$ cat src/rtl/aes_round_ctrl.sv
// aes_round_ctrl: sequencing FSM for the iterative AES round datapath.
//
// Accepts one block per in_valid_i/in_ready_o handshake, resolves the key
// length, optionally runs a full forward key expansion (decryption), then
// steps the state register through the initial AddRoundKey, Nr-1 full rounds
// and the final round. The result is held with out_valid_o until the consumer
// takes it with out_ready_i.
//
// Ports:
//   clk_i, rst_i          clock, asynchronous active-high reset
//   clear_i               synchronous abort back to IDLE
//   in_valid_i/in_ready_o input handshake; mode_i, key_len_i sampled at accept
//   key_len_o             latched, resolved key length (one-hot)
//   key_load_o            load key register (accept cycle)
//   key_step_o/key_dir_o  advance key schedule, 0 forward / 1 reverse
//   state_we_o            write state register
//   state_sel_o           0 hold, 1 input^key, 2 full round, 3 final round
//   round_o               current round index
//   out_valid_o/out_ready_i output handshake
//   busy_o                FSM not IDLE
module aes_round_ctrl #(
    parameter bit AES192Enable = 1'b1
) (
    input  logic       clk_i,
    input  logic       rst_i,
    input  logic       clear_i,
    input  logic       in_valid_i,
    output logic       in_ready_o,
    input  logic       mode_i,
    input  logic [2:0] key_len_i,
    output logic [2:0] key_len_o,
    output logic       key_load_o,
    output logic       key_step_o,
    output logic       key_dir_o,
    output logic       state_we_o,
    output logic [1:0] state_sel_o,
    output logic [3:0] round_o,
    output logic       out_valid_o,
    input  logic       out_ready_i,
    output logic       busy_o
);

    typedef enum logic [2:0] {
        StIdle   = 3'd0,
        StKeygen = 3'd1,
        StInit   = 3'd2,
        StRound  = 3'd3,
        StFinal  = 3'd4,
        StOut    = 3'd5
    } state_e;

    state_e     state_q;
    logic [3:0] round_q;
    logic       mode_q;
    logic [2:0] key_len_q;

    logic [2:0] key_len_res;
    logic [3:0] nr;
    logic       accept;

    // Anything that is not a legal one-hot (or 192 when disabled) means 128.
    always_comb begin
        key_len_res = 3'b001;
        case (key_len_i)
            3'b010:  key_len_res = AES192Enable ? 3'b010 : 3'b001;
            3'b100:  key_len_res = 3'b100;
            default: key_len_res = 3'b001;
        endcase
    end

    // key_len_q is always one of the three legal one-hot values.
    always_comb begin
        case (key_len_q)
            3'b100:  nr = 4'd14;
            3'b010:  nr = 4'd12;
            default: nr = 4'd10;
        endcase
    end

    // rst_i gates in_ready_o so nothing is offered while reset is held.
    assign in_ready_o = (state_q == StIdle) & ~clear_i & ~rst_i;
    assign accept     = in_ready_o & in_valid_i;

    always_ff @(posedge clk_i or posedge rst_i) begin
        if (rst_i) begin
            state_q   <= StIdle;
            round_q   <= 4'd0;
            mode_q    <= 1'b0;
            key_len_q <= 3'b001;
        end else if (clear_i) begin
            state_q <= StIdle;
            round_q <= 4'd0;
        end else begin
            case (state_q)
                StIdle: begin
                    if (accept) begin
                        mode_q    <= mode_i;
                        key_len_q <= key_len_res;
                        if (mode_i) begin
                            state_q <= StKeygen;
                            round_q <= 4'd1;
                        end else begin
                            state_q <= StInit;
                            round_q <= 4'd0;
                        end
                    end
                end
                StKeygen: begin
                    if (round_q >= nr) begin
                        state_q <= StInit;
                        round_q <= 4'd0;
                    end else begin
                        round_q <= round_q + 4'd1;
                    end
                end
                StInit: begin
                    state_q <= StRound;
                    round_q <= 4'd1;
                end
                StRound: begin
                    if (round_q >= nr - 4'd1) begin
                        state_q <= StFinal;
                        round_q <= nr;
                    end else begin
                        round_q <= round_q + 4'd1;
                    end
                end
                StFinal: begin
                    state_q <= StOut;
                    round_q <= 4'd0;
                end
                StOut: begin
                    if (out_ready_i) begin
                        state_q <= StIdle;
                    end
                end
                default: begin
                    state_q <= StIdle;
                    round_q <= 4'd0;
                end
            endcase
        end
    end

    // Datapath strobes decode from the registered state; clear_i squashes
    // them in the same cycle so an aborted operation never writes.
    always_comb begin
        key_step_o  = 1'b0;
        key_dir_o   = 1'b0;
        state_we_o  = 1'b0;
        state_sel_o = 2'd0;
        out_valid_o = 1'b0;
        if (!clear_i) begin
            case (state_q)
                StKeygen: begin
                    key_step_o = 1'b1;
                end
                StInit: begin
                    state_we_o  = 1'b1;
                    state_sel_o = 2'd1;
                end
                StRound: begin
                    state_we_o  = 1'b1;
                    state_sel_o = 2'd2;
                    key_step_o  = 1'b1;
                    key_dir_o   = mode_q;
                end
                StFinal: begin
                    state_we_o  = 1'b1;
                    state_sel_o = 2'd3;
                    key_step_o  = 1'b1;
                    key_dir_o   = mode_q;
                end
                StOut: begin
                    out_valid_o = 1'b1;
                end
                default: begin
                    out_valid_o = 1'b0;
                end
            endcase
        end
    end

    assign key_load_o = accept;
    assign round_o    = round_q;
    assign key_len_o  = key_len_q;
    assign busy_o     = (state_q != StIdle);

endmodule
$ cat config.mk
export PLATFORM = ihp-sg13g2
export DESIGN_NAME = aes_round_ctrl
export DESIGN_NICKNAME = d
export VERILOG_FILES = /design/src/rtl/aes_round_ctrl.sv
export SDC_FILE = /design/constraint.sdc
export NUM_CORES = 1
export LEC_CHECK = 0
export ABC_AREA = 1
export BUFFER_PORTS_ARGS = -buffer_cell sg13g2_buf_4
export CORE_AREA = 20 20 83 86
export CTS_CLUSTER_DIAMETER = 120
export CTS_CLUSTER_SIZE = 8
export DETAILED_ROUTE_END_ITERATION = 10
export DIE_AREA = 0 0 103 106
export GPL_TIMING_DRIVEN = 0
export PLACE_DENSITY_LB_ADDON = 0.3
export SETUP_SLACK_MARGIN = 0.3
export SYNTH_ARGS = -nofsm -noshare
export SYNTH_HDL_FRONTEND = slang
export SYNTH_SLANG_ARGS = --single-unit
$ cat constraint.sdc
create_clock -name clk_i -period 1.7 [get_ports clk_i]
set_clock_uncertainty 0.05 [all_clocks]
set_input_delay 0.51 -clock clk_i [delete_from_list [all_inputs] [get_ports clk_i]]
set_output_delay 0.51 -clock clk_i [all_outputs]
set_load 0.01 [all_outputs]
==> flow_summary_export.csv, run 1 <==
group,metric,value,unit
yosys,synthMuxAreaShare,0,%
placed_design,hpwl,2560,um
yosys,ys_ff_latch,11,
min_path,hold_path.class,"flop to flop",
layout,postLayoutCellArea,2070,sq um
outcome,outcome,"complete, no violations",
sta,fin_crit_sh,96.8,%
grt,grt_pass1_wl,5240,um
pwr,power_density,515,nW/um^2
floorplan,pin_count,25,
yosys,yosys.area_share.simple,46.9,%
layout,final_common_cell,"nand2_1",
floorplan,coreArea,3770,sq um
flow_run,maxCapViolCount,0,
layout,antenna_cells,0,
critical_path,cp.arrival,1.09,ns
layout,fin_cells,159,
layout,area_growth,48.9,%
clocking,clk_latency,0.18,ns
sta,tightestPinTransition,0.246,ns
clocking,cts_tree,"built",
detailed_routing,drt_iter0_drc,68,
critical_path,path_class,"primary input to primary output",
yosys,avgSynthCellArea,12.0,sq um
floorplan,die_w,103,um
placed_design,portBuffers,24,
grt,antenna_found_initial,0,
grt,grt_remaining_overflow,0,
detailed_routing,detail_route.wl_per_cell,20.6,um
yosys,synth_cell_type_count,20,
critical_path,endpoint_kind,"primary output",
detailed_routing,wl,3280,um
sta,finalCriticalPeriod,1.65,ns
sta,setup_viol_count_final,0,
yosys,synth_comb_area_leader,"simple AND/OR/NAND/NOR gates",
grt,grt_pass1_vias,799,
pwr,ir_drop,5.77,mV
critical_path,required,1.14,ns
layout,nNetsFinal,169,
clocking,numCtsBuffers,3,
yosys,syn_inst,116,
detailed_routing,viasPerCell,5.17,
clocking,clkSinkCount,11,
layout,layout_common_cells,"37 x nand2_1, 19 x buf_4, 17 x nand3_1",
yosys,ys_warn_count,1,
yosys,synth_compound_gate_area_share,6.52,%
sta,fin_setup_tns,0,ns
floorplan,nWellTaps,0,
sta,slew_violations,0,
yosys,seq_area_frac_synth,38.7,%
critical_path,crit_path_start_kind,"primary input",
grt,grt_usage,4.38,%
pwr,post-layout-total-power,1070,uW
placed_design,gp_congestion,0.502,
clocking,cts-root-buf,"buf_2",
placed_design,placed_area,1800,sq um
pwr,p_leak,0.122,uW
clocking,holdBufCountCts,0,
detailed_routing,antenna_left,0,
clocking,cts_buffer_depth,2,
layout,drive_above_1_share,32.1,%
sta,slew_headroom,90.2,%
placed_design,placed_cells,142,
detailed_routing,drc_errors,0,
yosys,synth_nets,125,
floorplan,die_y,106,um
yosys,synth_xor_area_share,2.09,%
critical_path,critPathMaxFanout,6,
grt,grt_max_degree,9,
sta,rsz0062_at_grt,"yes",
detailed_routing,num_vias,822,
floorplan,die_area,10900,sq um
clocking,cts.clk_slew.worst_paths,0.08,ns
detailed_routing,dr.pass1.iters,4,
clocking,h-tree-depth,1,
sta,fanout_violations,0,
yosys,syn_area,1390,sq um
sta,hold_viol_final,0,
sta,max_freq,608,MHz
floorplan,initial_core_util,36.9,%
floorplan,rows,16,
## per-stage QoR
step	hold WS [ns]	utilization, %	setup WS (ns)
floorplan	0.217	-	0.225
global placement	0.232	47.3	0.00283
detailed placement	0.237	47.6	-0.173
CTS	0.269	52.9	0.0501
global route	0.306	54.9	-0.00421
finish	0.264	54.9	0.0549
## area by class of cell
| class | instances | area (sq um) |
|---|---|---|
| repair buffers | 39 | 582 |
| inverters | 13 | 111 |
| fillers | 225 | 1700 |
| multi-input cells | 92 | 806 |
| flip-flops and latches | 11 | 541 |
| clock inverters | 1 | 5.44 |
| clock buffers | 3 | 27.2 |
## critical path, stage by stage
cell,delay [ns]
buf_16,0.06
inv_16,0.02
buf_16,0.06
nand4_1,0.10
buf_2,0.11
nand2_2,0.04
inv_2,0.04
nor2b_2,0.06
buf_8,0.08
## cells in the mapped netlist
cell | n | share of area [%]
inv_1 | 10 | 3.9
a21oi_1 | 2 | 1.3
nand4_1 | 1 | 0.78
xnor2_1 | 1 | 1.0
nand2b_1 | 3 | 2.0
inv_2 | 2 | 1.0
nor2b_1 | 4 | 2.6
dfrbpq_1 | 11 | 39
or2_1 | 1 | 0.65
o21ai_1 | 8 | 5.2
nor2b_2 | 1 | 0.91
xor2_1 | 1 | 1.0
nor2_1 | 5 | 2.6
and2_1 | 1 | 0.65
inv_4 | 1 | 0.78
nand3_1 | 17 | 11
nand2_1 | 42 | 22
nand2_2 | 2 | 1.6
nor2_2 | 2 | 1.6
nor3_1 | 1 | 0.65
## per-layer routing
layer / up-vias / wire (um) / global-route usage (%)
Metal1: 462 / - / -
Metal2: 352 / 1980 / 12.6
Metal3: 8 / 1260 / 5.96
Metal4: 0 / 37 / 0
Metal5: - / 0 / 0
## where the power goes
| group | switching [uW] | internal, uW |
|---|---|---|
| registers | 55.4 | 461 |
| logic | 226 | 228 |
| clock network | 61.1 | 37.3 |
| total | 342 | 725 |
## final timing paths
kind,endpoint,slack [ns],cells past startpoint,start
worst max register to register,round_o[0],0.40,9,state_q[2]
worst min register to register,mode_q,0.26,2,mode_q
worst max-delay path,key_dir_o,0.05,9,clear_i
worst min-delay path,mode_q,0.26,2,mode_q
min in group asynchronous,round_o[2],0.57,2,rst_i
max in group asynchronous,key_len_o[2],0.70,3,rst_i
## flip-flops by register name, indices dropped and copies added (netlist names)
| name | flops |
|---|---|
| key_len_o | 3 |
| mode_q | 1 |
| round_o | 4 |
| state_q | 3 |
## kinds of logic (layout without fill, tap and decap cells)
family / Yosys count / count (layout)
and+or+nand+nor: 80 / 80
buffers and inverters: 13 / 56
DFF: 11 / 11
AOI/OAI and AO/OA: 10 / 10
xor gates and xnor gates: 2 / 2
## what timing repair did
item,4_1_cts,5_1_grt
hold endpoints to repair,0,0
pin swaps,5,6
endpoints found under the setup margin,15,9
setup buffers,9,4
resized for setup,13,8
Power figures use the tool's default switching activity.
==> inputs of run 2 (changes only) <==
Clock period 1.7 ns to 1.79 ns, I/O delays scaled along.
==> run 2 against run 1 <==
Clock-buffer cell count did not move. Final cell count rose by 13%. Cell area rose by 11%. Global-route usage rose by 0.42 points. Critical path depth did not move. First-iteration DRC count rose by 18%. Combinational power rose by 9.5%. Worst hold slack got worse by 0.010 ns. Via count rose by 17%. Total power rose by 1.4%. Clock power fell by 8.4%. Wire length rose by 17%. Critical path type unchanged. Largest cell class unchanged. Largest power group unchanged. Highest routed layer unchanged.
==> flow_summary_export.csv, run 2 (synthesis results as in run 1) <==
group,metric,value,unit
critical_path,path_class,"primary input to primary output",
layout,postLayoutCellArea,2290,sq um
layout,nNetsFinal,190,
floorplan,coreArea,3770,sq um
floorplan,die_area,10900,sq um
sta,finalCriticalPeriod,1.78,ns
outcome,outcome,"complete, no violations",
placed_design,portBuffers,24,
clocking,cts_tree,"built",
placed_design,placed_area,1790,sq um
placed_design,gp_congestion,0.502,
layout,final_common_cell,"nand2_1",
pwr,p_leak,0.114,uW
floorplan,rows,16,
layout,area_growth,64.8,%
detailed_routing,antenna_left,0,
sta,max_freq,561,MHz
sta,slew_headroom,89.7,%
clocking,h-tree-depth,1,
floorplan,initial_core_util,36.9,%
sta,slew_violations,0,
clocking,cts-root-buf,"buf_2",
floorplan,pin_count,25,
critical_path,endpoint_kind,"primary output",
detailed_routing,num_vias,961,
grt,grt_pass1_vias,937,
critical_path,slowest_delay,0.11,ns
grt,grt_max_degree,9,
sta,tightestPinTransition,0.257,ns
pwr,power_density,472,nW/um^2
sta,rsz0062_at_grt,"yes",
critical_path,required,1.20,ns
grt,grt_remaining_overflow,0,
floorplan,die_w,103,um
detailed_routing,wl,3820,um
floorplan,die_y,106,um
sta,setup_viol_count_final,0,
sta,fanout_violations,0,
layout,fillers,203,
clocking,clk_latency,0.17,ns
placed_design,hpwl,2530,um
flow_run,maxCapViolCount,0,
critical_path,cp.arrival,1.20,ns
critical_path,critPathMaxFanout,5,
detailed_routing,drt_iter0_drc,80,
clocking,cts.clk_slew.worst_paths,0.08,ns
grt,antenna_found_initial,0,
grt,grt_usage,4.81,%
detailed_routing,viasPerCell,5.34,
sta,fin_crit_sh,99.6,%
layout,fin_util,60.8,%
detailed_routing,detail_route.wl_per_cell,21.2,um
layout,multiInputGateArea,818,sq um
pwr,ir_drop,4.37,mV
layout,largest_reg_flops,4,
layout,register_area,541,sq um
clocking,clkSinkCount,11,
layout,layout_common_cells,"33 x nand2_1, 27 x buf_1, 17 x nand3_1, 17 x buf_4, 11 x nand2_2",
sta,timing.final.ws_setup,0.00666,ns
placed_design,place_ws,-0.183,ns
layout,antenna_cells,0,
min_path,hold_path.class,"flop to flop",
layout,drive_above_1_share,33.3,%
clocking,holdBufCountCts,0,
clocking,cts_buffer_depth,2,
clocking,numCtsBuffers,3,
critical_path,crit_path_start_kind,"primary input",
floorplan,nWellTaps,0,
critical_path,cp_cell_sequence,"buf_16, inv_16, buf_16, buf_1, buf_1, buf_2, nand3_1, nor2_2, buf_8",
critical_path,cp_slowest_cell,"nor2_2",
grt,grt_pass1_wl,5810,um
sta,hold_viol_final,0,
detailed_routing,dr.pass1.iters,4,
detailed_routing,drc_errors,0,
## run 2: cell types whose count changed in the layout (fill, tap and decap cells not counted), sizes merged
cell  before  now
buf       42   63
## run 2: final cells by class
type,instances,share of cell area (%)
timing repair buffer,60,34.5
clock inverter,1,0.237
sequential,11,23.6
inverter,13,4.83
multi-input combinational,92,35.7
clock buffer,3,1.19
## run 2: power by group
part	switching, uW	internal, uW	total [uW]
Clock	54.7	35.3	90.1
Sequential	58.2	438	496
Combinational	235	262	496
Total	348	735	1080
## run 2: timing repair
action	CTS	global route
hold endpoints to repair	0	0
pin swaps	6	12
setup buffers	22	12
gates resized for setup	11	28
setup endpoints to repair	15	17
## run 2: path summary, 6_finish.rpt
kind                            start            to  slack [ns]  cells after the start
setup / recovery              clear_i   out_valid_o       0.007                      9
hold / removal                 mode_q        mode_q        0.25                      2
setup reg to reg           state_q[2]        mode_q        0.18                     15
hold reg to reg                mode_q        mode_q        0.25                      2
max in group asynchronous       rst_i  key_len_o[1]        0.76                      3
min in group asynchronous       rst_i    round_o[1]        0.61                      2
## run 2: worst max-delay path, delay by kind of cell
kind,cells,cell delay [ns]
buffers and inverters,7,0.46
and+or+nand+nor,2,0.19
## run 2: layer usage
| metal | wire, um | track usage (%) | vias to the layer above |
|---|---|---|---|
| Metal5 | 0 | 0 | - |
| Metal4 | 161 | 0 | 0 |
| Metal3 | 1570 | 7.24 | 22 |
| Metal2 | 2090 | 12.8 | 432 |
| Metal1 | - | - | 507 |
## run 2: stage by stage
stage	std cells	power (uW)	TNS, ns	hold slack, ns
global placement	140	861	0	0.233
global route	180	1160	-0.210	0.290
detailed placement	142	871	-0.450	0.233
CTS	168	998	0	0.264
finish	180	1080	0	0.254
floorplan	116	694	0	0.216
==> inputs of run 3 (changes only) <==
Clock period 1.79 ns to 1.75 ns, I/O delays scaled along.
==> run 3 against run 2 <==
Total power increased by 0.19%. Non-clock buffer count is 13 lower. Core utilization fell by 2.0 points. Final cell count down 7.2%. Worst hold slack better by 0.0025 ns. Clock-buffer cell count unchanged. First-iteration DRC count is 15% lower. Critical path depth decreased by 2.
==> flow_summary_export.csv, run 3 (synthesis results as in run 1) <==
group,metric,value,unit
outcome,outcome,"complete, no violations",
sta,fanout_violations,0,
sta,tightestPinTransition,0.253,ns
critical_path,endpoint_kind,"primary output",
sta,setup_viol_count_final,0,
detailed_routing,highest_layer,"Metal4",
detailed_routing,drc_errors,0,
detailed_routing,drt_iter0_drc,68,
pwr,p_leak,0.119,uW
layout,area_growth,59.5,%
sta,slew_headroom,89.9,%
layout,layout_common_cells,"34 x nand2_1, 17 x nand3_1, 17 x buf_1",
sta,hold_viol_final,0,
placed_design,hpwl,2590,um
critical_path,crit_path_start_kind,"primary input",
detailed_routing,detail_route.wl_per_cell,20.7,um
clocking,cts.clk_slew.worst_paths,0.08,ns
grt,grt_pass1_vias,817,
layout,drive_above_1_share,34.1,%
clocking,clkSinkCount,11,
sta,rsz0062_at_grt,"yes",
flow_run,maxCapViolCount,0,
floorplan,die_y,106,um
sta,finalCriticalPeriod,1.68,ns
layout,fin_util,58.8,%
detailed_routing,antenna_left,0,
grt,antenna_found_initial,0,
layout,register_area,541,sq um
pwr,power_density,489,nW/um^2
floorplan,rows,16,
layout,nNetsFinal,177,
sta,fin_setup_tns,0,ns
placed_design,gp_congestion,0.498,
clocking,cts_buffer_depth,2,
floorplan,coreArea,3770,sq um
critical_path,cp.arrival,1.11,ns
grt,grt_pass1_wl,5260,um
layout,largest_reg_flops,4,
grt,grt_usage,4.47,%
clocking,numCtsBuffers,3,
detailed_routing,num_vias,890,
detailed_routing,viasPerCell,5.33,
layout,final_common_cell,"nand2_1",
detailed_routing,metal4WireLength,104,um
grt,grt_max_degree,9,
clocking,h-tree-depth,1,
detailed_routing,wl,3460,um
sta,slew_violations,0,
detailed_routing,dr.pass1.iters,4,
floorplan,nWellTaps,0,
critical_path,critPathMaxFanout,8,
floorplan,die_w,103,um
grt,grt_remaining_overflow,0,
critical_path,path_class,"primary input to primary output",
pwr,ir_drop,8.62,mV
floorplan,die_area,10900,sq um
detailed_routing,wl_metal3,1330,um
detailed_routing,drt-metal2-wl,2030,um
layout,fillers,203,
clocking,cts_tree,"built",
floorplan,initial_core_util,36.9,%
clocking,cts-root-buf,"buf_2",
sta,fin_crit_sh,96.2,%
critical_path,required,1.17,ns
sta,max_freq,594,MHz
clocking,clk_latency,0.17,ns
floorplan,pin_count,25,
placed_design,portBuffers,24,
layout,multiInputGateArea,818,sq um
layout,antenna_cells,0,
min_path,hold_path.class,"flop to flop",
==> run 3: cell count changes in the layout (fill, tap and decap cells not counted), sizes merged <==
cell  previous run  this run
buf             63        50
==> run 3: cell type report <==
cell class | instances | area share (%)
Timing Repair Buffer | 47 | 32.3
Sequential cell | 11 | 24.4
Clock inverter | 1 | 0.245
Multi-Input combinational cell | 92 | 36.9
Inverter | 13 | 4.99
Clock buffer | 3 | 1.23
==> run 3: final timing paths <==
check	from	endpoint	slack, ns	cells after the start
max	clear_i	state_sel_o[0]	0.07	7
min	mode_q	mode_q	0.26	2
max reg2reg	state_q[1]	round_o[3]	0.42	11
min reg2reg	mode_q	mode_q	0.26	2
max in group asynchronous	rst_i	key_len_o[1]	0.73	3
min in group asynchronous	rst_i	round_o[2]	0.60	2
==> run 3: critical path: stages <==
cell	delay [ns]
buf_16	0.06
inv_16	0.02
buf_16	0.06
nand4_1	0.14
nand2_1	0.12
buf_2	0.11
buf_8	0.07
==> run 3: repair_timing <==
| action | CTS | global route |
|---|---|---|
| hold buffers | 0 | 0 |
| pin swaps | 6 | 12 |
| gates resized for setup | 21 | 15 |
| setup endpoints to repair | 15 | 15 |
| setup buffers | 14 | 7 |
==> run 3: metal layers <==
layer   vias up  global-route usage [%]
Metal4        0                       0
Metal1      479                       -
Metal3       26                    6.25
Metal2      385                    12.6
Metal5        -                       0
==> run 3: where the power goes <==
| part | internal, uW | switching [uW] |
|---|---|---|
| registers | 448 | 53.2 |
| logic | 260 | 231 |
| clock network | 36.1 | 56.6 |
| total | 744 | 341 |
==> run 3: through the flow <==
stage	instance area [sq um]	power (uW)	std cells	setup slack, ns	hold slack [ns]
floorplan	1430	714	116	0.245	0.217
global placement	1770	884	140	0.0206	0.232
detailed placement	1790	893	142	-0.145	0.239
CTS	2070	1040	160	0.0968	0.262
global route	2220	1150	167	0.0232	0.290
finish	2220	1080	167	0.0669	0.257
